This run uses the IHP SG13G2 PDK with a modified .lib file. The gates' delay, capacitance and power values were changed, so the results differ from those of the original IHP SG13G2. The other PDK files (.lef, .gds, wire RC) are unchanged.

## src/rtl/mmcm0_drp_reconfig_if.sv

```systemverilog
// Request, DRP and MMCM control bundle between the reconfig controller and its environment.
// master is the controller side; slave is the MMCM/DRP/requester side.
interface mmcm0_drp_reconfig_if;
   logic        req_valid;
   logic        req_ready;
   logic [6:0]  req_mult;
   logic [6:0]  req_div0;
   logic [6:0]  req_div1;
   logic [6:0]  drp_daddr;
   logic        drp_den;
   logic        drp_dwe;
   logic [15:0] drp_di;
   logic [15:0] drp_do;
   logic        drp_drdy;
   logic        mmcm_rst;
   logic        mmcm_locked;
   logic        busy;
   logic        done;
   logic        error;

   modport master (
      input  req_valid, req_mult, req_div0, req_div1, drp_do, drp_drdy, mmcm_locked,
      output req_ready, drp_daddr, drp_den, drp_dwe, drp_di, mmcm_rst, busy, done, error
   );

   modport slave (
      output req_valid, req_mult, req_div0, req_div1, drp_do, drp_drdy, mmcm_locked,
      input  req_ready, drp_daddr, drp_den, drp_dwe, drp_di, mmcm_rst, busy, done, error
   );
endinterface

```

## src/rtl/mmcm0_drp_reconfig.sv

```systemverilog
// Runtime rewrite of MMCM CLKFBOUT/CLKOUT0/CLKOUT1 integer dividers over DRP, with the MMCM
// reset/lock handshake sequenced around each rewrite and after power-up.
module mmcm0_drp_reconfig #(
   parameter int          DRDY_TIMEOUT = 64,
   parameter int          LOCK_TIMEOUT = 65535,
   parameter logic [15:0] MASK_REG1    = 16'h1000,
   parameter logic [15:0] MASK_REG2    = 16'hFC00
) (
   input  logic                 clk_in0,
   input  logic                 reset,
   mmcm0_drp_reconfig_if.master bus
);
   localparam logic [3:0] S_RELEASE    = 4'd0;
   localparam logic [3:0] S_WAIT_LOCK  = 4'd1;
   localparam logic [3:0] S_IDLE       = 4'd2;
   localparam logic [3:0] S_CHECK      = 4'd3;
   localparam logic [3:0] S_ASSERT_RST = 4'd4;
   localparam logic [3:0] S_RD         = 4'd5;
   localparam logic [3:0] S_RD_WAIT    = 4'd6;
   localparam logic [3:0] S_WR         = 4'd7;
   localparam logic [3:0] S_WR_WAIT    = 4'd8;
   localparam logic [3:0] S_DONE       = 4'd9;
   localparam logic [3:0] S_ERR        = 4'd10;

   localparam int DW = $clog2(DRDY_TIMEOUT + 1);
   localparam int LW = $clog2(LOCK_TIMEOUT + 1);
   localparam logic [DW-1:0] DRDY_LAST = DW'(DRDY_TIMEOUT - 1);
   localparam logic [LW-1:0] LOCK_LAST = LW'(LOCK_TIMEOUT - 1);

   logic [3:0]    state, state_nx;
   logic [6:0]    mult, div0, div1;
   logic [2:0]    idx;
   logic [15:0]   rd_data;
   logic [DW-1:0] drdy_cnt;
   logic [LW-1:0] lock_cnt;
   logic          reconfig;
   logic          rst_q;

   logic          waiting, drdy_hit, drdy_expired, illegal;
   logic [6:0]    dsel, addr_v;
   logic          one;
   logic [5:0]    high_v, low_v;
   logic          edge_bit;
   logic [15:0]   merged;

   assign waiting      = (state == S_RD_WAIT) || (state == S_WR_WAIT);
   assign drdy_hit     = waiting && bus.drp_drdy;
   assign drdy_expired = waiting && !bus.drp_drdy && (drdy_cnt == DRDY_LAST);
   assign illegal      = (mult < 7'd2) || (mult > 7'd126) || (div0 == 7'd0) || (div1 == 7'd0);

   // Even indices hit ClkReg1, odd ones ClkReg2 of the same output.
   always_comb begin
      dsel   = mult;
      addr_v = 7'h15;
      case (idx[2:1])
         2'd0:    dsel = div0;
         2'd1:    dsel = div1;
         default: dsel = mult;
      endcase
      case (idx)
         3'd0:    addr_v = 7'h08;
         3'd1:    addr_v = 7'h09;
         3'd2:    addr_v = 7'h0A;
         3'd3:    addr_v = 7'h0B;
         3'd4:    addr_v = 7'h14;
         default: addr_v = 7'h15;
      endcase
   end

   // Divide-by-1 bypasses the counter; otherwise split into high/low with odd rounding on edge.
   assign one      = (dsel == 7'd1);
   assign high_v   = one ? 6'd1 : dsel[6:1];
   assign low_v    = one ? 6'd1 : 6'(dsel - {1'b0, dsel[6:1]});
   assign edge_bit = !one && dsel[0];
   assign merged   = idx[0] ? ((rd_data & MASK_REG2) | {8'h00, edge_bit, one, 6'b000000})
                            : ((rd_data & MASK_REG1) | {4'b0000, high_v, low_v});

   always_comb begin
      state_nx = state;
      case (state)
         S_RELEASE:    state_nx = S_WAIT_LOCK;
         S_WAIT_LOCK: begin
            if (bus.mmcm_locked)          state_nx = reconfig ? S_DONE : S_IDLE;
            else if (lock_cnt == LOCK_LAST) state_nx = S_ERR;
         end
         S_IDLE:       if (bus.req_valid) state_nx = S_CHECK;
         S_CHECK:      state_nx = illegal ? S_ERR : S_ASSERT_RST;
         S_ASSERT_RST: state_nx = S_RD;
         S_RD:         state_nx = S_RD_WAIT;
         S_RD_WAIT: begin
            if (drdy_hit)          state_nx = S_WR;
            else if (drdy_expired) state_nx = S_ERR;
         end
         S_WR:         state_nx = S_WR_WAIT;
         S_WR_WAIT: begin
            if (drdy_hit)          state_nx = (idx == 3'd5) ? S_RELEASE : S_RD;
            else if (drdy_expired) state_nx = S_ERR;
         end
         S_DONE:       state_nx = S_IDLE;
         S_ERR:        state_nx = S_IDLE;
         default:      state_nx = S_RELEASE;
      endcase
   end

   always_ff @(posedge clk_in0) begin
      if (reset) begin
         state    <= S_RELEASE;
         rst_q    <= 1'b1;
         mult     <= '0;
         div0     <= '0;
         div1     <= '0;
         idx      <= '0;
         rd_data  <= '0;
         drdy_cnt <= '0;
         lock_cnt <= '0;
         reconfig <= 1'b0;
      end else begin
         state <= state_nx;

         // Reset stays up across a DRDY timeout so the MMCM never runs on half-written settings.
         if (state_nx == S_ASSERT_RST)
            rst_q <= 1'b1;
         else if (state == S_RELEASE || state_nx == S_RELEASE)
            rst_q <= 1'b0;

         if (state == S_IDLE && bus.req_valid) begin
            mult <= bus.req_mult;
            div0 <= bus.req_div0;
            div1 <= bus.req_div1;
         end

         if (state == S_ASSERT_RST)
            idx <= 3'd0;
         else if (state == S_WR_WAIT && drdy_hit)
            idx <= idx + 3'd1;

         if (state == S_RD_WAIT && drdy_hit)
            rd_data <= bus.drp_do;

         if (state == S_RD || state == S_WR)
            drdy_cnt <= '0;
         else if (waiting)
            drdy_cnt <= drdy_cnt + 1'b1;

         if (state == S_WAIT_LOCK)
            lock_cnt <= lock_cnt + 1'b1;
         else
            lock_cnt <= '0;

         if (state == S_ASSERT_RST)
            reconfig <= 1'b1;
         else if (state == S_IDLE || state == S_ERR || state == S_DONE)
            reconfig <= 1'b0;
      end
   end

   assign bus.req_ready = (state == S_IDLE);
   assign bus.busy      = (state != S_IDLE);
   assign bus.done      = (state == S_DONE);
   assign bus.error     = (state == S_ERR);
   assign bus.drp_den   = (state == S_RD) || (state == S_WR);
   assign bus.drp_dwe   = (state == S_WR);
   assign bus.drp_daddr = (bus.drp_den || waiting) ? addr_v : 7'd0;
   assign bus.drp_di    = (state == S_WR) ? merged : 16'd0;
   assign bus.mmcm_rst  = rst_q;
endmodule
```

## src/flat_wrapper.sv

```systemverilog
// flat-port wrapper written by rule: the top's interface ports become plain ports
module mmcm0_drp_reconfig_flat 
#(
   parameter int          DRDY_TIMEOUT = 64,
   parameter int          LOCK_TIMEOUT = 65535,
   parameter logic [15:0] MASK_REG1    = 16'h1000,
   parameter logic [15:0] MASK_REG2    = 16'hFC00
)
  (clk_in0, reset, bus_req_valid, bus_req_mult, bus_req_div0, bus_req_div1, bus_drp_do, bus_drp_drdy, bus_mmcm_locked, bus_req_ready, bus_drp_daddr, bus_drp_den, bus_drp_dwe, bus_drp_di, bus_mmcm_rst, bus_busy, bus_done, bus_error);
  mmcm0_drp_reconfig_if bus_i ();
  input  logic clk_in0;
  input  logic reset;
  input wire logic [$bits(bus_i.req_valid)-1:0] bus_req_valid;
  input wire logic [$bits(bus_i.req_mult)-1:0] bus_req_mult;
  input wire logic [$bits(bus_i.req_div0)-1:0] bus_req_div0;
  input wire logic [$bits(bus_i.req_div1)-1:0] bus_req_div1;
  input wire logic [$bits(bus_i.drp_do)-1:0] bus_drp_do;
  input wire logic [$bits(bus_i.drp_drdy)-1:0] bus_drp_drdy;
  input wire logic [$bits(bus_i.mmcm_locked)-1:0] bus_mmcm_locked;
  output wire logic [$bits(bus_i.req_ready)-1:0] bus_req_ready;
  output wire logic [$bits(bus_i.drp_daddr)-1:0] bus_drp_daddr;
  output wire logic [$bits(bus_i.drp_den)-1:0] bus_drp_den;
  output wire logic [$bits(bus_i.drp_dwe)-1:0] bus_drp_dwe;
  output wire logic [$bits(bus_i.drp_di)-1:0] bus_drp_di;
  output wire logic [$bits(bus_i.mmcm_rst)-1:0] bus_mmcm_rst;
  output wire logic [$bits(bus_i.busy)-1:0] bus_busy;
  output wire logic [$bits(bus_i.done)-1:0] bus_done;
  output wire logic [$bits(bus_i.error)-1:0] bus_error;
  assign bus_i.req_valid = bus_req_valid;
  assign bus_i.req_mult = bus_req_mult;
  assign bus_i.req_div0 = bus_req_div0;
  assign bus_i.req_div1 = bus_req_div1;
  assign bus_i.drp_do = bus_drp_do;
  assign bus_i.drp_drdy = bus_drp_drdy;
  assign bus_i.mmcm_locked = bus_mmcm_locked;
  assign bus_req_ready = bus_i.req_ready;
  assign bus_drp_daddr = bus_i.drp_daddr;
  assign bus_drp_den = bus_i.drp_den;
  assign bus_drp_dwe = bus_i.drp_dwe;
  assign bus_drp_di = bus_i.drp_di;
  assign bus_mmcm_rst = bus_i.mmcm_rst;
  assign bus_busy = bus_i.busy;
  assign bus_done = bus_i.done;
  assign bus_error = bus_i.error;
  mmcm0_drp_reconfig #(.DRDY_TIMEOUT(DRDY_TIMEOUT), .LOCK_TIMEOUT(LOCK_TIMEOUT), .MASK_REG1(MASK_REG1), .MASK_REG2(MASK_REG2)) u_core (.clk_in0(clk_in0), .reset(reset), .bus(bus_i));
endmodule
```

## config.mk

```make
export PLATFORM = ihp-sg13g2
export DESIGN_NAME = mmcm0_drp_reconfig_flat
export DESIGN_NICKNAME = d
export VERILOG_FILES = /design/src/rtl/mmcm0_drp_reconfig_if.sv /design/src/rtl/mmcm0_drp_reconfig.sv /design/src/flat_wrapper.sv
export SDC_FILE = /design/constraint.sdc
export NUM_CORES = 1
export LEC_CHECK = 0
export BUFFER_PORTS_ARGS = -buffer_cell sg13g2_buf_2
export CELL_PAD_IN_SITES_DETAIL_PLACEMENT = 1
export CELL_PAD_IN_SITES_GLOBAL_PLACEMENT = 1
export CORE_MARGIN = 20
export CORE_UTILIZATION = 44
export DETAILED_ROUTE_END_ITERATION = 7
export GPL_TIMING_DRIVEN = 0
export LIB_FILES = /design/modified/sg13g2_stdcell_typ_1p20V_25C.lib
export PLACE_DENSITY = 0.85
export SLEW_MARGIN = 20
export SYNTH_ARGS = -nofsm -noshare
export SYNTH_HDL_FRONTEND = slang
export SYNTH_SLANG_ARGS = --single-unit
export TNS_END_PERCENT = 5
```

## constraint.sdc

```tcl
create_clock -name clk_in0 -period 1.35 [get_ports clk_in0]
set_clock_uncertainty 0.1 [all_clocks]
set_input_delay 0.135 -clock clk_in0 [delete_from_list [all_inputs] [get_ports clk_in0]]
set_output_delay 0.135 -clock clk_in0 [all_outputs]
set_load 0.1 [all_outputs]
```

## ihp-sg13g2_excerpts/config.mk

```make
# Some lines of ihp-sg13g2/config.mk
# The design's config.mk overrides what is set with ?=.
export DONT_USE_CELLS += \
sg13g2_lgcp_1 \
sg13g2_sighold \
sg13g2_slgcp_1 \
sg13g2_dfrbp_2
export IO_PLACER_V ?= Metal2
export IO_PLACER_H ?= Metal3
export MIN_ROUTING_LAYER    ?= Metal2
export MAX_ROUTING_LAYER    ?= Metal5
```

## ihp-sg13g2_excerpts/tech.lef

```lef
# Some lines of ihp-sg13g2/lef/sg13g2_tech.lef
LAYER Metal2
  TYPE ROUTING ;
  DIRECTION VERTICAL ;
  PITCH 0.48 ;
  WIDTH 0.20 ;
END Metal2
LAYER Metal3
  TYPE ROUTING ;
  DIRECTION HORIZONTAL ;
  PITCH 0.42 ;
  WIDTH 0.20 ;
END Metal3
LAYER Metal4
  TYPE ROUTING ;
  DIRECTION VERTICAL ;
  PITCH 0.48 ;
  WIDTH 0.20 ;
END Metal4
LAYER Metal5
  TYPE ROUTING ;
  DIRECTION HORIZONTAL ;
  PITCH 0.42 ;
  WIDTH 0.20 ;
END Metal5
# Some lines of ihp-sg13g2/lef/sg13g2_stdcell.lef
SITE CoreSite
  CLASS CORE ;
  SIZE 0.48 BY 3.78 ;
END CoreSite
```

## ihp-sg13g2_excerpts/setRC.tcl

```tcl
# Some lines of ihp-sg13g2/setRC.tcl
# Resistance in kohm and capacitance in pF, per um of wire. Final timing uses extracted values instead.
set_layer_rc -layer Metal2 -resistance 2.53519E-03 -capacitance 1.69121E-04
set_layer_rc -layer Metal3 -resistance 1.54329E-03 -capacitance 1.82832E-04
set_layer_rc -layer Metal4 -resistance 6.31424E-04 -capacitance 1.66454E-04
set_layer_rc -layer Metal5 -resistance 6.84051E-04 -capacitance 8.57431E-05
set_wire_rc -signal -resistance 2.07259E-03 -capacitance 1.73072E-04
set_wire_rc -clock -resistance 2.48603E-03 -capacitance 1.44812E-04
```

## ihp-sg13g2_excerpts/modified/cells.lib

```liberty
/* Modified .lib (not the original IHP SG13G2 values) */
/* An excerpt, not the whole library; the values are the modified ones that the flow read. Cells:
   for some kinds of gate, the type with the most total area after synthesis of run 1. It also
   covers part of the worst setup path after layout of run 1. Some of that path's arcs have their
   delay table, with only the index points near the path's slews and loads. Where several tables fit
   an arc's edges, the slowest sets its delay; tables that set no delay on this path are left out.
   The other tables are samples, cut to their first index points. Other cells, attributes and tables
   are omitted. */
/* /design/modified/sg13g2_stdcell_typ_1p20V_25C.lib (modified) */
library (sg13g2_stdcell_typ_1p20V_25C) {
  delay_model : table_lookup;
  capacitive_load_unit (1,pf);
  leakage_power_unit : "1pW";
  time_unit : "1ns";
  voltage_unit : "1V";
  nom_voltage : 1.2;
  power_lut_template (POWER_7x7ds1) {
    variable_1 : input_transition_time;
    variable_2 : total_output_net_capacitance;
  }
  lu_table_template (TIMING_DELAY_7x7ds1) {
    variable_1 : input_net_transition;
    variable_2 : total_output_net_capacitance;
  }
  power_lut_template (passive_POWER_7x1ds1) {
    variable_1 : input_transition_time;
  }
  cell (sg13g2_a21oi_1) {
    area : 9.072;
    cell_leakage_power : 51.5147;
    pin (Y) {
      direction : "output";
      function : "!((A1*A2)+B1)";
    }
    pin (A1) {
      direction : "input";
      capacitance : 0.00295364;
    }
    pin (A2) {
      direction : "input";
      capacitance : 0.0029885;
    }
    pin (B1) {
      direction : "input";
      capacitance : 0.00282072;
    }
  }
  cell (sg13g2_a21oi_2) {
    area : 14.5152;
    pin (Y) {
      direction : "output";
      function : "!((A1*A2)+B1)";
      timing () {
        related_pin : "A1";
        timing_sense : negative_unate;
        timing_type : combinational;
        cell_rise (TIMING_DELAY_7x7ds1) {
          index_1 ("0.0966, 0.174");
          index_2 ("0.001, 0.0468");
          values ( \
            "0.0827764, 0.259398", \
            "0.0986947, 0.292766" \
          );
        }
      }
    }
    pin (A1) {
      direction : "input";
      capacitance : 0.00569678;
    }
    pin (A2) {
      direction : "input";
      capacitance : 0.00595867;
    }
    pin (B1) {
      direction : "input";
      capacitance : 0.00552731;
    }
  }
  cell (sg13g2_and3_1) {
    area : 12.7008;
    cell_leakage_power : 121.729;
    pin (X) {
      direction : "output";
      function : "(A*B*C)";
      timing () {
        related_pin : "A";
        timing_sense : positive_unate;
        timing_type : combinational;
        cell_rise (TIMING_DELAY_7x7ds1) {
          index_1 ("0.0186, 0.0966");
          index_2 ("0.001, 0.0234, 0.039");
          values ( \
            "0.105183, 0.193644, 0.245081", \
            "0.142389, 0.231447, 0.283221" \
          );
        }
      }
    }
    pin (A) {
      direction : "input";
      capacitance : 0.00268786;
    }
    pin (B) {
      direction : "input";
      capacitance : 0.00266527;
    }
    pin (C) {
      direction : "input";
      capacitance : 0.00267383;
    }
  }
  cell (sg13g2_buf_1) {
    area : 7.2576;
    cell_leakage_power : 78.3251;
    pin (X) {
      direction : "output";
      function : "A";
    }
    pin (A) {
      direction : "input";
      capacitance : 0.00258026;
    }
  }
  cell (sg13g2_buf_16) {
    area : 45.36;
    pin (X) {
      direction : "output";
      function : "A";
      timing () {
        related_pin : "A";
        timing_sense : positive_unate;
        timing_type : combinational;
        cell_rise (TIMING_DELAY_7x7ds1) {
          index_1 ("0.0186, 0.0966");
          index_2 ("0.001, 0.3744");
          values ( \
            "0.0565293, 0.131241", \
            "0.0945461, 0.170464" \
          );
        }
      }
    }
    pin (A) {
      direction : "input";
      capacitance : 0.0194369;
    }
  }
  cell (sg13g2_buf_8) {
    area : 23.5872;
    pin (X) {
      direction : "output";
      function : "A";
      timing () {
        related_pin : "A";
        timing_sense : positive_unate;
        timing_type : combinational;
        cell_rise (TIMING_DELAY_7x7ds1) {
          index_1 ("0.0186, 0.0966, 0.174");
          index_2 ("0.001, 0.1872");
          values ( \
            "0.0564291, 0.129998", \
            "0.0946153, 0.169372", \
            "0.119459, 0.196199" \
          );
        }
      }
    }
    pin (A) {
      direction : "input";
      capacitance : 0.00976499;
    }
  }
  cell (sg13g2_dfrbpq_1) {
    area : 48.9888;
    cell_leakage_power : 342.046;
    pin (Q) {
      direction : "output";
      function : "IQ";
    }
    pin (CLK) {
      direction : "input";
      capacitance : 0.00290816;
      internal_power () {
        rise_power (passive_POWER_7x1ds1) {
          index_1 ("0.0186, 0.0966");
          values ( \
            "0.00850604, 0.00820859" \
          );
        }
      }
    }
    pin (D) {
      direction : "input";
      capacitance : 0.0014906;
    }
    pin (RESET_B) {
      direction : "input";
      capacitance : 0.00534099;
    }
    ff (IQ,IQN) {
      clear : "RESET_B'";
      clocked_on : "CLK";
      next_state : "D";
    }
  }
  cell (sg13g2_dfrbpq_2) {
    area : 50.8032;
    pin (Q) {
      direction : "output";
      function : "IQ";
      timing () {
        related_pin : "CLK";
        timing_sense : non_unate;
        timing_type : rising_edge;
        cell_rise (TIMING_DELAY_7x7ds1) {
          index_1 ("0.0186, 0.0966, 0.174");
          index_2 ("0.001, 0.0468");
          values ( \
            "0.127284, 0.181826", \
            "0.155821, 0.210357", \
            "0.175343, 0.229867" \
          );
        }
      }
    }
    pin (CLK) {
      direction : "input";
      capacitance : 0.00291801;
    }
    pin (D) {
      direction : "input";
      capacitance : 0.00149444;
    }
    pin (RESET_B) {
      direction : "input";
      capacitance : 0.00538726;
    }
    ff (IQ,IQN) {
      clear : "RESET_B'";
      clocked_on : "CLK";
      next_state : "D";
    }
  }
  cell (sg13g2_inv_1) {
    area : 5.4432;
    cell_leakage_power : 29.6115;
    pin (Y) {
      direction : "output";
      function : "!(A)";
      timing () {
        related_pin : "A";
        timing_sense : negative_unate;
        timing_type : combinational;
        cell_rise (TIMING_DELAY_7x7ds1) {
          index_1 ("0.0186, 0.0966, 0.174");
          index_2 ("0.001, 0.0234, 0.039");
          values ( \
            "0.0176856, 0.0730113, 0.110198", \
            "0.0342567, 0.109546, 0.148214", \
            "0.042535, 0.138486, 0.181664" \
          );
        }
      }
    }
    pin (A) {
      direction : "input";
      capacitance : 0.00341227;
    }
  }
  cell (sg13g2_mux2_1) {
    area : 18.144;
    cell_leakage_power : 182.291;
    pin (X) {
      direction : "output";
      function : "(!S*A0)+(S*A1)";
    }
    pin (A0) {
      direction : "input";
      capacitance : 0.00380935;
    }
    pin (A1) {
      direction : "input";
      capacitance : 0.00395192;
    }
    pin (S) {
      direction : "input";
      capacitance : 0.00691892;
    }
  }
  cell (sg13g2_mux2_2) {
    area : 19.9584;
    pin (X) {
      direction : "output";
      function : "(!S*A0)+(S*A1)";
      timing () {
        related_pin : "S";
        timing_sense : negative_unate;
        timing_type : combinational;
        when : "(A0 * !A1)";
        cell_fall (TIMING_DELAY_7x7ds1) {
          index_1 ("0.0186, 0.0966");
          index_2 ("0.001, 0.0468");
          values ( \
            "0.111972, 0.166988", \
            "0.135322, 0.190514" \
          );
        }
      }
    }
    pin (A0) {
      direction : "input";
      capacitance : 0.00379775;
    }
    pin (A1) {
      direction : "input";
      capacitance : 0.00393912;
    }
    pin (S) {
      direction : "input";
      capacitance : 0.00690779;
    }
  }
  cell (sg13g2_nand2_1) {
    area : 7.2576;
    cell_leakage_power : 59.3093;
    pin (Y) {
      direction : "output";
      function : "!(A*B)";
      internal_power () {
        related_pin : "B";
        rise_power (POWER_7x7ds1) {
          index_1 ("0.0186, 0.0966, 0.174");
          index_2 ("0.001, 0.0234");
          values ( \
            "0.00132352, 0.00142363", \
            "0.00122002, 0.00133127", \
            "0.00129895, 0.00128942" \
          );
        }
      }
    }
    pin (A) {
      direction : "input";
      capacitance : 0.00308795;
    }
    pin (B) {
      direction : "input";
      capacitance : 0.00318659;
    }
  }
  cell (sg13g2_nand4_1) {
    area : 10.8864;
    pin (Y) {
      direction : "output";
      function : "!(A*B*C*D)";
      timing () {
        related_pin : "C";
        timing_sense : negative_unate;
        timing_type : combinational;
        cell_fall (TIMING_DELAY_7x7ds1) {
          index_1 ("0.0186, 0.0966, 0.174");
          index_2 ("0.001, 0.0234");
          values ( \
            "0.0570166, 0.185122", \
            "0.0754848, 0.206713", \
            "0.0883894, 0.225482" \
          );
        }
      }
    }
    pin (A) {
      direction : "input";
      capacitance : 0.003072;
    }
    pin (B) {
      direction : "input";
      capacitance : 0.00322106;
    }
    pin (C) {
      direction : "input";
      capacitance : 0.0032411;
    }
    pin (D) {
      direction : "input";
      capacitance : 0.00320929;
    }
  }
  cell (sg13g2_nor2_1) {
    area : 7.2576;
    cell_leakage_power : 45.6079;
    pin (Y) {
      direction : "output";
      function : "!(A+B)";
      internal_power () {
        related_pin : "B";
        rise_power (POWER_7x7ds1) {
          index_1 ("0.0186, 0.0966, 0.174");
          index_2 ("0.001, 0.0234");
          values ( \
            "0.00165321, 0.00196243", \
            "0.00159147, 0.00177497", \
            "0.00170552, 0.0017586" \
          );
        }
      }
    }
    pin (A) {
      direction : "input";
      capacitance : 0.00337515;
    }
    pin (B) {
      direction : "input";
      capacitance : 0.00324016;
    }
  }
  cell (sg13g2_nor2_2) {
    area : 10.8864;
    pin (Y) {
      direction : "output";
      function : "!(A+B)";
      timing () {
        related_pin : "B";
        timing_sense : negative_unate;
        timing_type : combinational;
        cell_rise (TIMING_DELAY_7x7ds1) {
          index_1 ("0.0186, 0.0966, 0.174");
          index_2 ("0.001, 0.0234, 0.039");
          values ( \
            "0.019879, 0.063563, 0.092784", \
            "0.0330143, 0.0852749, 0.115152", \
            "0.0397734, 0.103432, 0.135952" \
          );
        }
      }
    }
    pin (A) {
      direction : "input";
      capacitance : 0.00644169;
    }
    pin (B) {
      direction : "input";
      capacitance : 0.0062208;
    }
  }
  cell (sg13g2_o21ai_1) {
    area : 9.072;
    cell_leakage_power : 56.988;
    pin (Y) {
      direction : "output";
      function : "!((A1+A2)*B1)";
      timing () {
        related_pin : "A1";
        timing_sense : negative_unate;
        timing_type : combinational;
        cell_rise (TIMING_DELAY_7x7ds1) {
          index_1 ("0.0186, 0.0966");
          index_2 ("0.001, 0.0234");
          values ( \
            "0.0541416, 0.181138", \
            "0.0772321, 0.207386" \
          );
        }
      }
    }
    pin (A1) {
      direction : "input";
      capacitance : 0.00431558;
    }
    pin (A2) {
      direction : "input";
      capacitance : 0.00427597;
    }
    pin (B1) {
      direction : "input";
      capacitance : 0.00410833;
    }
  }
  cell (sg13g2_or2_1) {
    area : 9.072;
    cell_leakage_power : 59.7454;
    pin (X) {
      direction : "output";
      function : "(A+B)";
      timing () {
        related_pin : "A";
        timing_sense : positive_unate;
        timing_type : combinational;
        cell_rise (TIMING_DELAY_7x7ds1) {
          index_1 ("0.0186, 0.0966");
          index_2 ("0.001, 0.0234, 0.039");
          values ( \
            "0.0631307, 0.137022, 0.185667", \
            "0.104754, 0.179231, 0.227936" \
          );
        }
      }
    }
    pin (A) {
      direction : "input";
      capacitance : 0.00318469;
    }
    pin (B) {
      direction : "input";
      capacitance : 0.00296328;
    }
  }
  cell (sg13g2_tiehi) {
    area : 7.2576;
    cell_leakage_power : 30.1944;
    pin (L_HI) {
      direction : "output";
      function : "1";
    }
  }
  cell (sg13g2_xnor2_1) {
    area : 14.5152;
    cell_leakage_power : 101.279;
    pin (Y) {
      direction : "output";
      function : "!(A^B)";
      timing () {
        related_pin : "A";
        timing_sense : non_unate;
        timing_type : combinational;
        cell_rise (TIMING_DELAY_7x7ds1) {
          index_1 ("0.0186, 0.0966");
          index_2 ("0.001, 0.0234");
          values ( \
            "0.0375333, 0.128626", \
            "0.0565371, 0.150822" \
          );
        }
      }
    }
    pin (A) {
      direction : "input";
      capacitance : 0.00652128;
    }
    pin (B) {
      direction : "input";
      capacitance : 0.00590244;
    }
  }
}
```

(results with the modified .lib)
; ---- Use of the excerpt's cells after synthesis of run 1
[synth_cells_by_type]
columns = cell_type, count, area_um2
row1 = dfrbpq_1, 59, 2890.3
row2 = nand2_1, 68, 493.5
row3 = nor2_1, 53, 384.7
row4 = a21oi_1, 38, 344.7
row5 = xnor2_1, 17, 246.8
row6 = mux2_1, 12, 217.7
row7 = buf_1, 15, 108.9
row8 = nand4_1, 9, 98.0
row9 = and3_1, 7, 88.9
row10 = buf_8, 3, 70.8
row11 = inv_1, 11, 59.9
row12 = o21ai_1, 6, 54.4
row13 = or2_1, 6, 54.4
row14 = a21oi_2, 1, 14.5
row15 = tiehi, 1, 7.3
row16 = other types (20), 100, 1097.6
row17 = total, 406, 6232.3

; ---- Worst setup path after layout of run 1, arc by arc
; Loads are pin plus wire capacitance. Wire resistance can move a delay away from a plain table lookup.
[layout_path_start]
path_kind = register to output
launch_clock_arrival_ns = 0.3562
[layout_arcs]
columns = cell_type, pins, edge_in_out, input_wire_delay_ns, in_slew_ns, load_cap_pF, cell_delay_ns
row1 = dfrbpq_2, CLK to Q, rise to rise, 0.0000, 0.0364, 0.0240, 0.1609
row2 = buf_8, A to X, rise to rise, 0.0006, 0.0460, 0.0344, 0.0830
row3 = buf_16, A to X, rise to rise, 0.0004, 0.0310, 0.0634, 0.0747
row4 = mux2_2, S to X, rise to fall, 0.0015, 0.0296, 0.0255, 0.1444
row5 = mux2_1, A0 to X, fall to fall, 0.0008, 0.0495, 0.0141, 0.1073
row6 = nor2_2, B to Y, fall to rise, 0.0001, 0.0470, 0.0080, 0.0392
row7 = nand4_1, C to Y, rise to fall, 0.0001, 0.0342, 0.0117, 0.1219
row8 = a21oi_2, A1 to Y, fall to rise, 0.0001, 0.1172, 0.0158, 0.1454
row9 = buf_8, A to X, rise to rise, 0.0003, 0.1171, 0.1108, 0.1432
[layout_path_end]
arrival_time_ns = 1.3837
t_required_ns = 1.1150
path_slack_ns = -0.2687

(results with the modified .lib)
==> qor.csv, run 1 <==
stage,metric,value,unit
place,place_congestion,0.5470,
job,max-cap-violations,0,
clock_network,clockBufferDepth,2,
floorplanning,taps,0,
grt,grt_use_metal2,0.2865,
synthesis,synth_cell_types,35,
detailed_routing,firstDrtPassIters,5,
sta,setup_viol,18,
power_and_ir_drop,p_leak,162.1,nW
run_status,outcome,"complete, but fails checks",
sta,rsz0062_at_grt,yes,
sta,fmax,617.8,MHz
clock_network,insertion_delay,0.36,ns
grt,overflow,0,
detailed_routing,vias_per_cell,6.141,
place,dpl.hpwl,11.53,mm
power_and_ir_drop,p_per_area,523.2,nW/um^2
sta,fin_tns_setup,-3.029,ns
detailed_routing,ant_nets,0,
worst_setup_path,worstRegToRegCells,9,
detailed_routing,route.detailed.drc,0,
synthesis,yosysSeqAreaShare,0.4638,
worst_setup_path,arrival,1.38,ns
sta,tightest_slew,0.2557,ns
detailed_routing,drt-total-wl,19.22,mm
sta,hold_viol,0,
sta,setup_ws,-0.2687,ns
worst_setup_path,worstSetupPathType,flip-flop to output port,
place,post_dp_cell_area,7386,um^2
power_and_ir_drop,vdd_drop_max,14.60,mV
floorplanning,die_area,25290,um^2
grt,grt_use_metal3,0.1353,
grt,antenna_found_initial,0,
synthesis,synth_area_per_cell,15.35,um^2
sta,slew_headroom,0.8980,
grt,grt_pass1_vias,3747,
clock_network,htree_levels,4,
worst_setup_path,cp_max_fo,6,
detailed_routing,via_count,3752,
floorplanning,fp.dieW,159.0,um
sta,drv_slew,0,
floorplanning,core_area,13440,um^2
run_status,violations,"fanout limit, setup timing",
final_layout,drive_gt1_frac,0.2553,
synthesis,synthCells,406,
grt,grt_start_max_net_pins,17,
worst_setup_path,crit_required,1.12,ns
clock_network,clock_sinks,59,
final_layout,antennaDiodeCount,0,
final_layout,layout_common_cells,"67 x nand2_1, 59 x tiehi, 53 x dfrbpq_1, 46 x buf_8, 43 x buf_2",
final_layout,layout_commonest_cell,nand2_1,
sta,finalCritPeriodShare,1.199,
floorplanning,start_util,0.4636,
final_layout,syn_to_final_growth,47.66,%
grt,track_usage,0.1017,
clock_network,clock-root-buffer,buf_4,
worst_setup_path,start_kind,flip-flop,
place,portBuffers,58,
detailed_routing,initialDrtViolationCount,250,
clock_network,cts-buffers-inserted,17,
grt,top_usage_layer,Metal2,
floorplanning,die_h,159.0,um
sta,drv_fanout,1,
floorplanning,ios,72,
clock_network,cts_tree,done,
grt,grt_pass1_wl,28.48,mm
final_layout,nNetsFinal,650,
detailed_routing,wl_per_cell,31.45,um
clock_network,clkSlewWorstSetupHoldPaths,0.04,ns
floorplanning,core.rowCount,30,
final_layout,fin_area,9203,um^2
synthesis,yosysWarnings,1,
grt,grt_use_metal4,0.004093,
sta,post-route-min-period,1.619,ns
synthesis,syn-cell-area,6232,um^2
synthesis,ys_ff_latch,59,
hold_path,hp-class,primary input to flip-flop,
synthesis,synth_flop_cell,dfrbpq_1,
worst_setup_path,cp-end-kind,output port,
hold_path,hold_depth,5,
[routing by layer]
layer | wire, um | up-vias
Metal5 | 18 | -
Metal4 | 1411 | 2
Metal2 | 10640 | 1802
Metal3 | 7145 | 195
Metal1 | - | 1753
[report_power, final]
group | switching (mW) | internal, mW
Clock | 0.578 | 1.01
Combinational | 0.706 | 0.489
Sequential | 0.0891 | 1.95
Total | 1.37 | 3.44
[cell usage after synthesis, types with 2 or more instances]
master,count,share of area
nand2_1,68,0.079
dfrbpq_1,59,0.46
nor2_1,53,0.062
a21oi_1,38,0.055
xnor2_1,17,0.040
nand2b_1,16,0.023
buf_1,15,0.017
xor2_1,14,0.033
mux2_1,12,0.035
inv_1,11,0.0096
nor2b_1,11,0.016
nor3_1,10,0.015
nand4_1,9,0.016
nand3_1,8,0.012
and2_1,7,0.010
and3_1,7,0.014
nor4_1,6,0.010
o21ai_1,6,0.0087
or2_1,6,0.0087
and4_1,5,0.012
a22oi_1,4,0.0070
buf_2,4,0.0058
a221oi_1,3,0.0070
buf_8,3,0.011
nand3b_1,3,0.0061
buf_4,2,0.0047
[path summary, 6_finish.rpt]
| path | startpoint | endpoint | slack, ns |
|---|---|---|---|
| setup / recovery | u_core.idx[1] | bus_drp_di[6] | -0.27 |
| hold / removal | bus_drp_drdy | u_core.idx[0] | 0.05 |
| setup reg to reg | u_core.state[2] | u_core.lock_cnt[14] | 0.01 |
| hold reg to reg | u_core.drdy_cnt[4] | u_core.drdy_cnt[4] | 0.15 |
[metrics by stage]
stage	setup WS [ns]	hold WS, ns	util	instances	power [mW]
after global routing	-0.3236	0.03520	0.6845	611	4.983
after global placement	-0.1508	0.1306	0.5402	523	2.837
final	-0.2687	0.04646	0.6845	611	4.815
after detailed placement	-0.3395	0.1376	0.5494	540	2.900
after CTS	-0.2361	0.005852	0.6746	609	4.695
after floorplan	-0.2352	0.1227	-	465	2.637
[cell families (layout without fill, tap and decap cells)]
logic type,count (synthesis),count (layout),synth area share
buffers and inverters,35,181,0.04891
muxes,12,12,0.03494
DFF,59,59,0.4638
other,2,61,0.002329
AOI/OAI and AO/OA,53,53,0.08236
xor gates and xnor gates,31,31,0.07220
and+or+nand+nor,214,214,0.2955
[state kept, by name, indices dropped and copies added (netlist names)]
signal / cells
u_core.div1: 7
u_core.state: 4
u_core.idx: 3
u_core.bus.mmcm_rst: 1
u_core.div0: 7
u_core.mult: 7
u_core.drdy_cnt: 7
u_core.reconfig: 1
u_core.rd_data: 6
u_core.lock_cnt: 16
[area by class of cell]
class	instances	area, um^2
fillers	851	4242
multi-input cells	310	3148
flip-flops and latches	59	2901
repair buffers	124	1863
tie cells	61	442.7
clock buffers	22	437.3
plain buffers	24	342.9
inverters	11	67.13
[critical path, stage by stage (launching register included)]
cell	delay, ns
dfrbpq_2	0.16
buf_8	0.08
buf_16	0.07
mux2_2	0.14
mux2_1	0.11
nor2_2	0.04
nand4_1	0.12
a21oi_2	0.15
buf_8	0.14
[repair_timing]
| action | in CTS | in global routing |
|---|---|---|
| endpoints found under the hold margin | 28 | 0 |
| hold buffers | 30 | 0 |
| setup endpoints to repair | 35 | 53 |
| pin swaps | 16 | 10 |
| setup buffers | 17 | 2 |
| gates resized for setup | 87 | 29 |
Power figures use the tool's default switching activity.
==> inputs of run 2 (changes only) <==
--- a/config.mk
+++ b/config.mk
@@ -14,6 +14,7 @@
 export GPL_TIMING_DRIVEN = 0
 export LIB_FILES = /design/modified/sg13g2_stdcell_typ_1p20V_25C.lib
 export PLACE_DENSITY = 0.85
+export REMOVE_ABC_BUFFERS = 1
 export SLEW_MARGIN = 20
 export SYNTH_ARGS = -nofsm -noshare
 export SYNTH_HDL_FRONTEND = slang
(results with the modified .lib)
==> run 2 against run 1 <==
Effect of this change: worst setup slack improved by 0.034 ns; clock-buffer cell count unchanged; sequential power about the same; combinational power decreased by 14%; via count decreased by 2.8%; critical endpoint unchanged; utilization decreased by 3.7 points; worst hold slack got worse by 0.013 ns; critical path depth decreased by 1; fmax increased by 2.2%; total power decreased by 3.9%; the run still ends with fanout limit, setup timing unresolved; die area unchanged; sequential share of layout area increased by 1.7 points.
==> qor.csv, run 2 (synthesis results as in run 1) <==
stage,metric,value,unit
clock_network,htree_levels,4,
worst_setup_path,worstReg2RegStart,u_core.state[3],
floorplanning,core_area,13440,um^2
sta,drv_fanout,1,
power_and_ir_drop,seq_power_share,0.440,
place,portBuffers,59,
place,place_congestion,0.5423,
clock_network,cts-buffers-inserted,17,
power_and_ir_drop,pwr-share-comb,0.222,
final_layout,fillCellCount,878,
detailed_routing,wl_per_cell,30.21,um
final_layout,layout_common_cells,"67 x nand2_1, 59 x tiehi, 55 x dfrbpq_1, 46 x buf_2, 44 x nor2_1",
final_layout,final_core_util,0.6478,
floorplanning,die_area,25290,um^2
grt,overflow,0,
hold_path,hold_depth,3,
power_and_ir_drop,clkPwrFrac,0.338,
sta,slew_headroom,0.8960,
place,dp.cells,528,
sta,timing.hold.ws,0.03346,ns
final_layout,antennaDiodeCount,0,
detailed_routing,via_count,3646,
detailed_routing,vias_per_cell,6.180,
clock_network,clock-root-buffer,buf_4,
power_and_ir_drop,p_sw_frac,0.2836,
worst_setup_path,worstRegToRegCells,8,
sta,setup_viol,21,
power_and_ir_drop,p_sw,1.312,mW
sta,rsz0062_at_grt,yes,
worst_setup_path,r2r_end,u_core.bus.mmcm_rst,
sta,post-route-min-period,1.584,ns
worst_setup_path,arrival,1.35,ns
floorplanning,fp.dieW,159.0,um
floorplanning,core.rowCount,30,
final_layout,largest_reg_flops,16,
sta,tightest_slew,0.2608,ns
worst_setup_path,crit_top_cell,a21oi_2,
power_and_ir_drop,p_leak,170.2,nW
sta,setup_ws,-0.2344,ns
grt,grt_start_max_net_pins,17,
final_layout,nNetsFinal,629,
detailed_routing,ant_nets,0,
hold_path,hp-class,primary input to flip-flop,
worst_setup_path,cp-end-kind,output port,
sta,finalCritPeriodShare,1.174,
worst_setup_path,crit_required,1.12,ns
place,dpl.hpwl,10.73,mm
final_layout,regMostFlops,u_core.lock_cnt,
grt,grt_pass1_vias,3716,
floorplanning,die_h,159.0,um
power_and_ir_drop,p_int,3.315,mW
worst_setup_path,start_kind,flip-flop,
floorplanning,ios,72,
worst_setup_path,path_cells,buf_8 -> nand2_1 -> a21oi_2 -> a21oi_2 -> nand4_1 -> a21oi_2 -> buf_8,
final_layout,syn_to_final_growth,39.74,%
job,max-cap-violations,0,
detailed_routing,initialDrtViolationCount,243,
power_and_ir_drop,p_per_area,531.3,nW/um^2
clock_network,clock_sinks,59,
grt,track_usage,0.09439,
worst_setup_path,cp_max_fo,7,
grt,antenna_found_initial,0,
power_and_ir_drop,vdd_drop_max,15.71,mV
final_layout,finalNonFillerCells,590,
clock_network,cts_tree,done,
clock_network,clockBufferDepth,2,
clock_network,insertion_delay,0.35,ns
floorplanning,taps,0,
worst_setup_path,cpPeakStageDelay,0.17,ns
worst_setup_path,critPathSlowestCell,nand4_1,
hold_path,min_from,reset,
run_status,outcome,"complete, but fails checks",
power_and_ir_drop,design_power_total,4.627,mW
detailed_routing,route.detailed.drc,0,
sta,drv_slew,0,
clock_network,clkSlewWorstSetupHoldPaths,0.03,ns
floorplanning,start_util,0.4636,
detailed_routing,firstDrtPassIters,4,
final_layout,layout_commonest_cell,nand2_1,
grt,grt_pass1_wl,27.09,mm
hold_path,hold_end,u_core.mult[1],
run_status,violations,"fanout limit, setup timing",
final_layout,drive_gt1_frac,0.2305,
place,place_ws,-0.4516,ns
worst_setup_path,worstSetupPathType,flip-flop to output port,
sta,fmax,631.1,MHz
detailed_routing,drt-total-wl,17.82,mm
worst_setup_path,timing.reg2reg.setup_slack,-0.03,ns
sta,hold_viol,0,
run 2: how the worst max path moves through the flow:
stage | from | end | slack [ns] | depth (start not counted)
finish | u_core.idx[1] | bus_drp_di[6] | -0.23 | 7
global route | u_core.idx[1] | bus_drp_di[6] | -0.31 | 7
CTS | u_core.idx[1] | bus_drp_di[7] | -0.19 | 8
detailed placement | u_core.idx[1] | bus_drp_di[6] | -0.45 | 8
global placement | u_core.state[1] | u_core.bus.mmcm_rst | -0.22 | 6
floorplan | u_core.state[3] | bus_drp_daddr[1] | -0.64 | 5
run 2: power groups by stage:
| stage | clock (mW) | sequential, mW | combinational [mW] |
|---|---|---|---|
| floorplan | 0 | 2.09 | 0.473 |
| global route | 1.65 | 2.05 | 1.10 |
| detailed placement | 0 | 2.03 | 0.805 |
| CTS | 1.57 | 2.03 | 0.915 |
| finish | 1.56 | 2.04 | 1.03 |
| global placement | 0 | 2.07 | 0.681 |
run 2: layer usage:
metal / global-route usage / vias to the layer above / routed length, um
Metal3: 0.1283 / 173 / 6847
Metal2: 0.2568 / 1759 / 9648
Metal5: 0 / - / 11
Metal1: - / 1706 / -
Metal4: 0.009432 / 8 / 1315
run 2: worst max-delay path, delay by kind of cell (launching register included):
| family | cells | cell delay [ns] |
|---|---|---|
| simple gates | 2 | 0.24 |
| buf+inv | 2 | 0.23 |
| flops | 1 | 0.16 |
| compound gates | 3 | 0.38 |
run 2: layout make-up:
class                           instances  area, um^2  share of cell area
Multi-Input combinational cell        310        3128              0.3592
Sequential cell                        59        2898              0.3327
Timing Repair Buffer                  127        1738              0.1996
Tie cell                               61       442.7             0.05083
Clock buffer                           22       437.3             0.05021
Inverter                               11       65.32            0.007500
run 2: stage by stage:
stage / TNS (ns) / cell area (um^2)
6_report: -1.960 / 8709
5_1_grt: -3.324 / 8709
4_1_cts: -1.639 / 8551
3_5_place_dp: -7.890 / 7154
3_3_place_gp: -1.243 / 6951
2_1_floorplan: -15.01 / 6416
run 2: what timing repair did:
item | 4_1_cts | 5_1_grt
setup buffers | 14 | 1
gates resized for setup | 80 | 31
endpoints found under the hold margin | 28 | 0
hold buffers | 28 | 0
endpoints found under the setup margin | 60 | 56
pin swaps | 12 | 10
==> inputs of run 3 (changes only) <==
--- a/config.mk
+++ b/config.mk
@@ -15,6 +15,7 @@
 export LIB_FILES = /design/modified/sg13g2_stdcell_typ_1p20V_25C.lib
 export PLACE_DENSITY = 0.85
 export REMOVE_ABC_BUFFERS = 1
+export SETUP_SLACK_MARGIN = 0.1
 export SLEW_MARGIN = 20
 export SYNTH_ARGS = -nofsm -noshare
 export SYNTH_HDL_FRONTEND = slang
(results with the modified .lib)
==> run 3 against run 2 <==
Effect of this change: design area rose by 2.8%; utilization rose by 1.8 points; register-to-register slack improved by 0.02 ns; combinational power up 13%; clock power increased by 4%; first-iteration DRC count rose by 37%; the run still ends with fanout limit, setup timing unresolved; sequential power about the same; non-clock buffer count up 5; cell count up 0.85%; sequential cell count unchanged; global-route usage down 0.058 points; clock-buffer cell count is the same.
==> qor.csv, run 3 (synthesis results as in run 1) <==
stage,metric,value,unit
floorplanning,core_area,13440,um^2
sta,finalCritPeriodShare,1.230,
worst_setup_path,worstRegToRegCells,9,
hold_path,min_from,reset,
worst_setup_path,start_kind,flip-flop,
final_layout,nNetsFinal,634,
floorplanning,taps,0,
place,portBuffers,59,
hold_path,hp-class,primary input to flip-flop,
floorplanning,core.rowCount,30,
run_status,outcome,"complete, but fails checks",
worst_setup_path,crit_required,1.12,ns
place,dp.cells,528,
detailed_routing,vias_per_cell,6.476,
sta,fin_tns_setup,-3.234,ns
floorplanning,ios,72,
worst_setup_path,cp_max_fo,7,
sta,rsz0062_at_grt,yes,
worst_setup_path,cpPeakStageDelay,0.17,ns
place,dpl.hpwl,10.73,mm
clock_network,cts_tree,done,
sta,hold_viol,0,
floorplanning,start_util,0.4636,
job,max-cap-violations,0,
floorplanning,fp.dieW,159.0,um
power_and_ir_drop,design_power_total,4.820,mW
grt,grt_pass1_vias,3707,
grt,antenna_found_initial,0,
hold_path,hold_depth,3,
worst_setup_path,critPathSlowestCell,a21oi_2,
hold_path,hold_end,u_core.mult[4],
clock_network,insertion_delay,0.36,ns
sta,setup_ws,-0.3109,ns
final_layout,antennaDiodeCount,0,
sta,slew_headroom,0.8978,
worst_setup_path,arrival,1.43,ns
worst_setup_path,r2r_end,u_core.bus.mmcm_rst,
worst_setup_path,path_cells,buf_8 -> nand2b_2 -> a21oi_2 -> a21oi_2 -> nand4_1 -> nand3_1 -> a21oi_2 -> buf_8,
sta,drv_slew,0,
final_layout,regMostFlops,u_core.lock_cnt,
sta,tightest_slew,0.2563,ns
clock_network,cts-buffers-inserted,17,
sta,drv_fanout,1,
final_layout,fillCellCount,858,
sta,timing.hold.ws,0.02946,ns
final_layout,layout_commonest_cell,nand2_1,
final_layout,drive_gt1_frac,0.2706,
floorplanning,die_area,25290,um^2
clock_network,htree_levels,4,
clock_network,clock_sinks,59,
power_and_ir_drop,p_leak,167.2,nW
worst_setup_path,worstReg2RegStart,u_core.state[0],
worst_setup_path,worstSetupPathType,flip-flop to output port,
detailed_routing,initialDrtViolationCount,332,
power_and_ir_drop,vdd_drop_max,9.672,mV
detailed_routing,via_count,3853,
clock_network,clockBufferDepth,2,
grt,track_usage,0.09381,
sta,post-route-min-period,1.661,ns
run_status,violations,"fanout limit, setup timing",
final_layout,finalNonFillerCells,595,
floorplanning,die_h,159.0,um
detailed_routing,drt-total-wl,20.82,mm
detailed_routing,wl_per_cell,34.99,um
grt,overflow,0,
power_and_ir_drop,p_per_area,538.6,nW/um^2
detailed_routing,firstDrtPassIters,4,
clock_network,clkSlewWorstSetupHoldPaths,0.04,ns
sta,setup_viol,22,
final_layout,largest_reg_flops,16,
detailed_routing,route.detailed.drc,0,
place,place_congestion,0.5423,
worst_setup_path,timing.reg2reg.setup_slack,-0.01,ns
worst_setup_path,cp-end-kind,output port,
detailed_routing,ant_nets,0,
grt,grt_start_max_net_pins,17,
final_layout,layout_common_cells,"66 x nand2_1, 59 x tiehi, 52 x buf_8, 51 x dfrbpq_1, 46 x buf_2",
grt,grt_pass1_wl,26.82,mm
clock_network,clock-root-buffer,buf_4,
worst_setup_path,crit_top_cell,a21oi_2,
final_layout,syn_to_final_growth,43.61,%
sta,fmax,602.1,MHz
[run 3: cell types whose count changed in the layout (fill, tap and decap cells not counted), moves of 2 or more]
cell	change
buf_1	-2
nor2_2	+5
dfrbpq_1	-4
buf_8	+11
dfrbpq_2	+4
a21oi_2	+2
nor2_1	-5
buf_4	-4
a21oi_1	-2
[run 3: worst max path at each step]
stage               startpoint             endpoint  cells after the start
2_1_floorplan  u_core.state[3]     bus_drp_daddr[1]                      5
6_report         u_core.idx[1]        bus_drp_di[7]                      8
3_3_place_gp   u_core.state[1]  u_core.bus.mmcm_rst                      6
5_1_grt          u_core.idx[1]        bus_drp_di[7]                      8
4_1_cts          u_core.idx[1]        bus_drp_di[7]                      8
3_5_place_dp     u_core.idx[1]        bus_drp_di[6]                      8
[run 3: area by class of cell]
cell class              instances  area, um^2  area share
clock buffers                  22       437.3     0.04885
multi-input cells             310        3173      0.3546
repair buffers                132        1925      0.2151
inverters                      11       67.13    0.007501
tie cells                      61       442.7     0.04946
flip-flops and latches         59        2905      0.3245
[run 3: through the flow]
stage,util,setup slack [ns],area [um^2]
after floorplan,-,-0.6414,6416
after global placement,0.5170,-0.2247,6951
after detailed placement,0.5321,-0.4516,7154
after CTS,0.6472,-0.1871,8702
after global routing,0.6657,-0.3639,8950
final,0.6657,-0.3109,8950
[run 3: timing repair]
| item | CTS | global route |
|---|---|---|
| cloned | 0 | 0 |
| setup buffers | 14 | 5 |
| endpoints found under the hold margin | 28 | 0 |
| hold buffers | 28 | 0 |
| resized for setup | 105 | 45 |
| pin swaps | 14 | 14 |
| endpoints found under the setup margin | 66 | 65 |
[run 3: metal layers]
metal | GRT usage | routed length (um) | vias up
Metal2 | 0.2609 | 11480 | 1952
Metal1 | - | - | 1715
Metal5 | 0 | 0 | -
Metal4 | 0.008187 | 1602 | 0
Metal3 | 0.1241 | 7739 | 186
[run 3: report_power, final]
group	internal, mW	switching [mW]	total (mW)
clock	1.01	0.614	1.62
combinational	0.452	0.713	1.16
sequential	1.95	0.0876	2.03
[run 3: worst max-delay path: cells and delay by family, from the launching register on]
kind | cells | cell delay [ns]
AOI/OAI and AO/OA | 3 | 0.36
buffers and inverters | 2 | 0.22
DFF | 1 | 0.16
and+or+nand+nor | 3 | 0.30
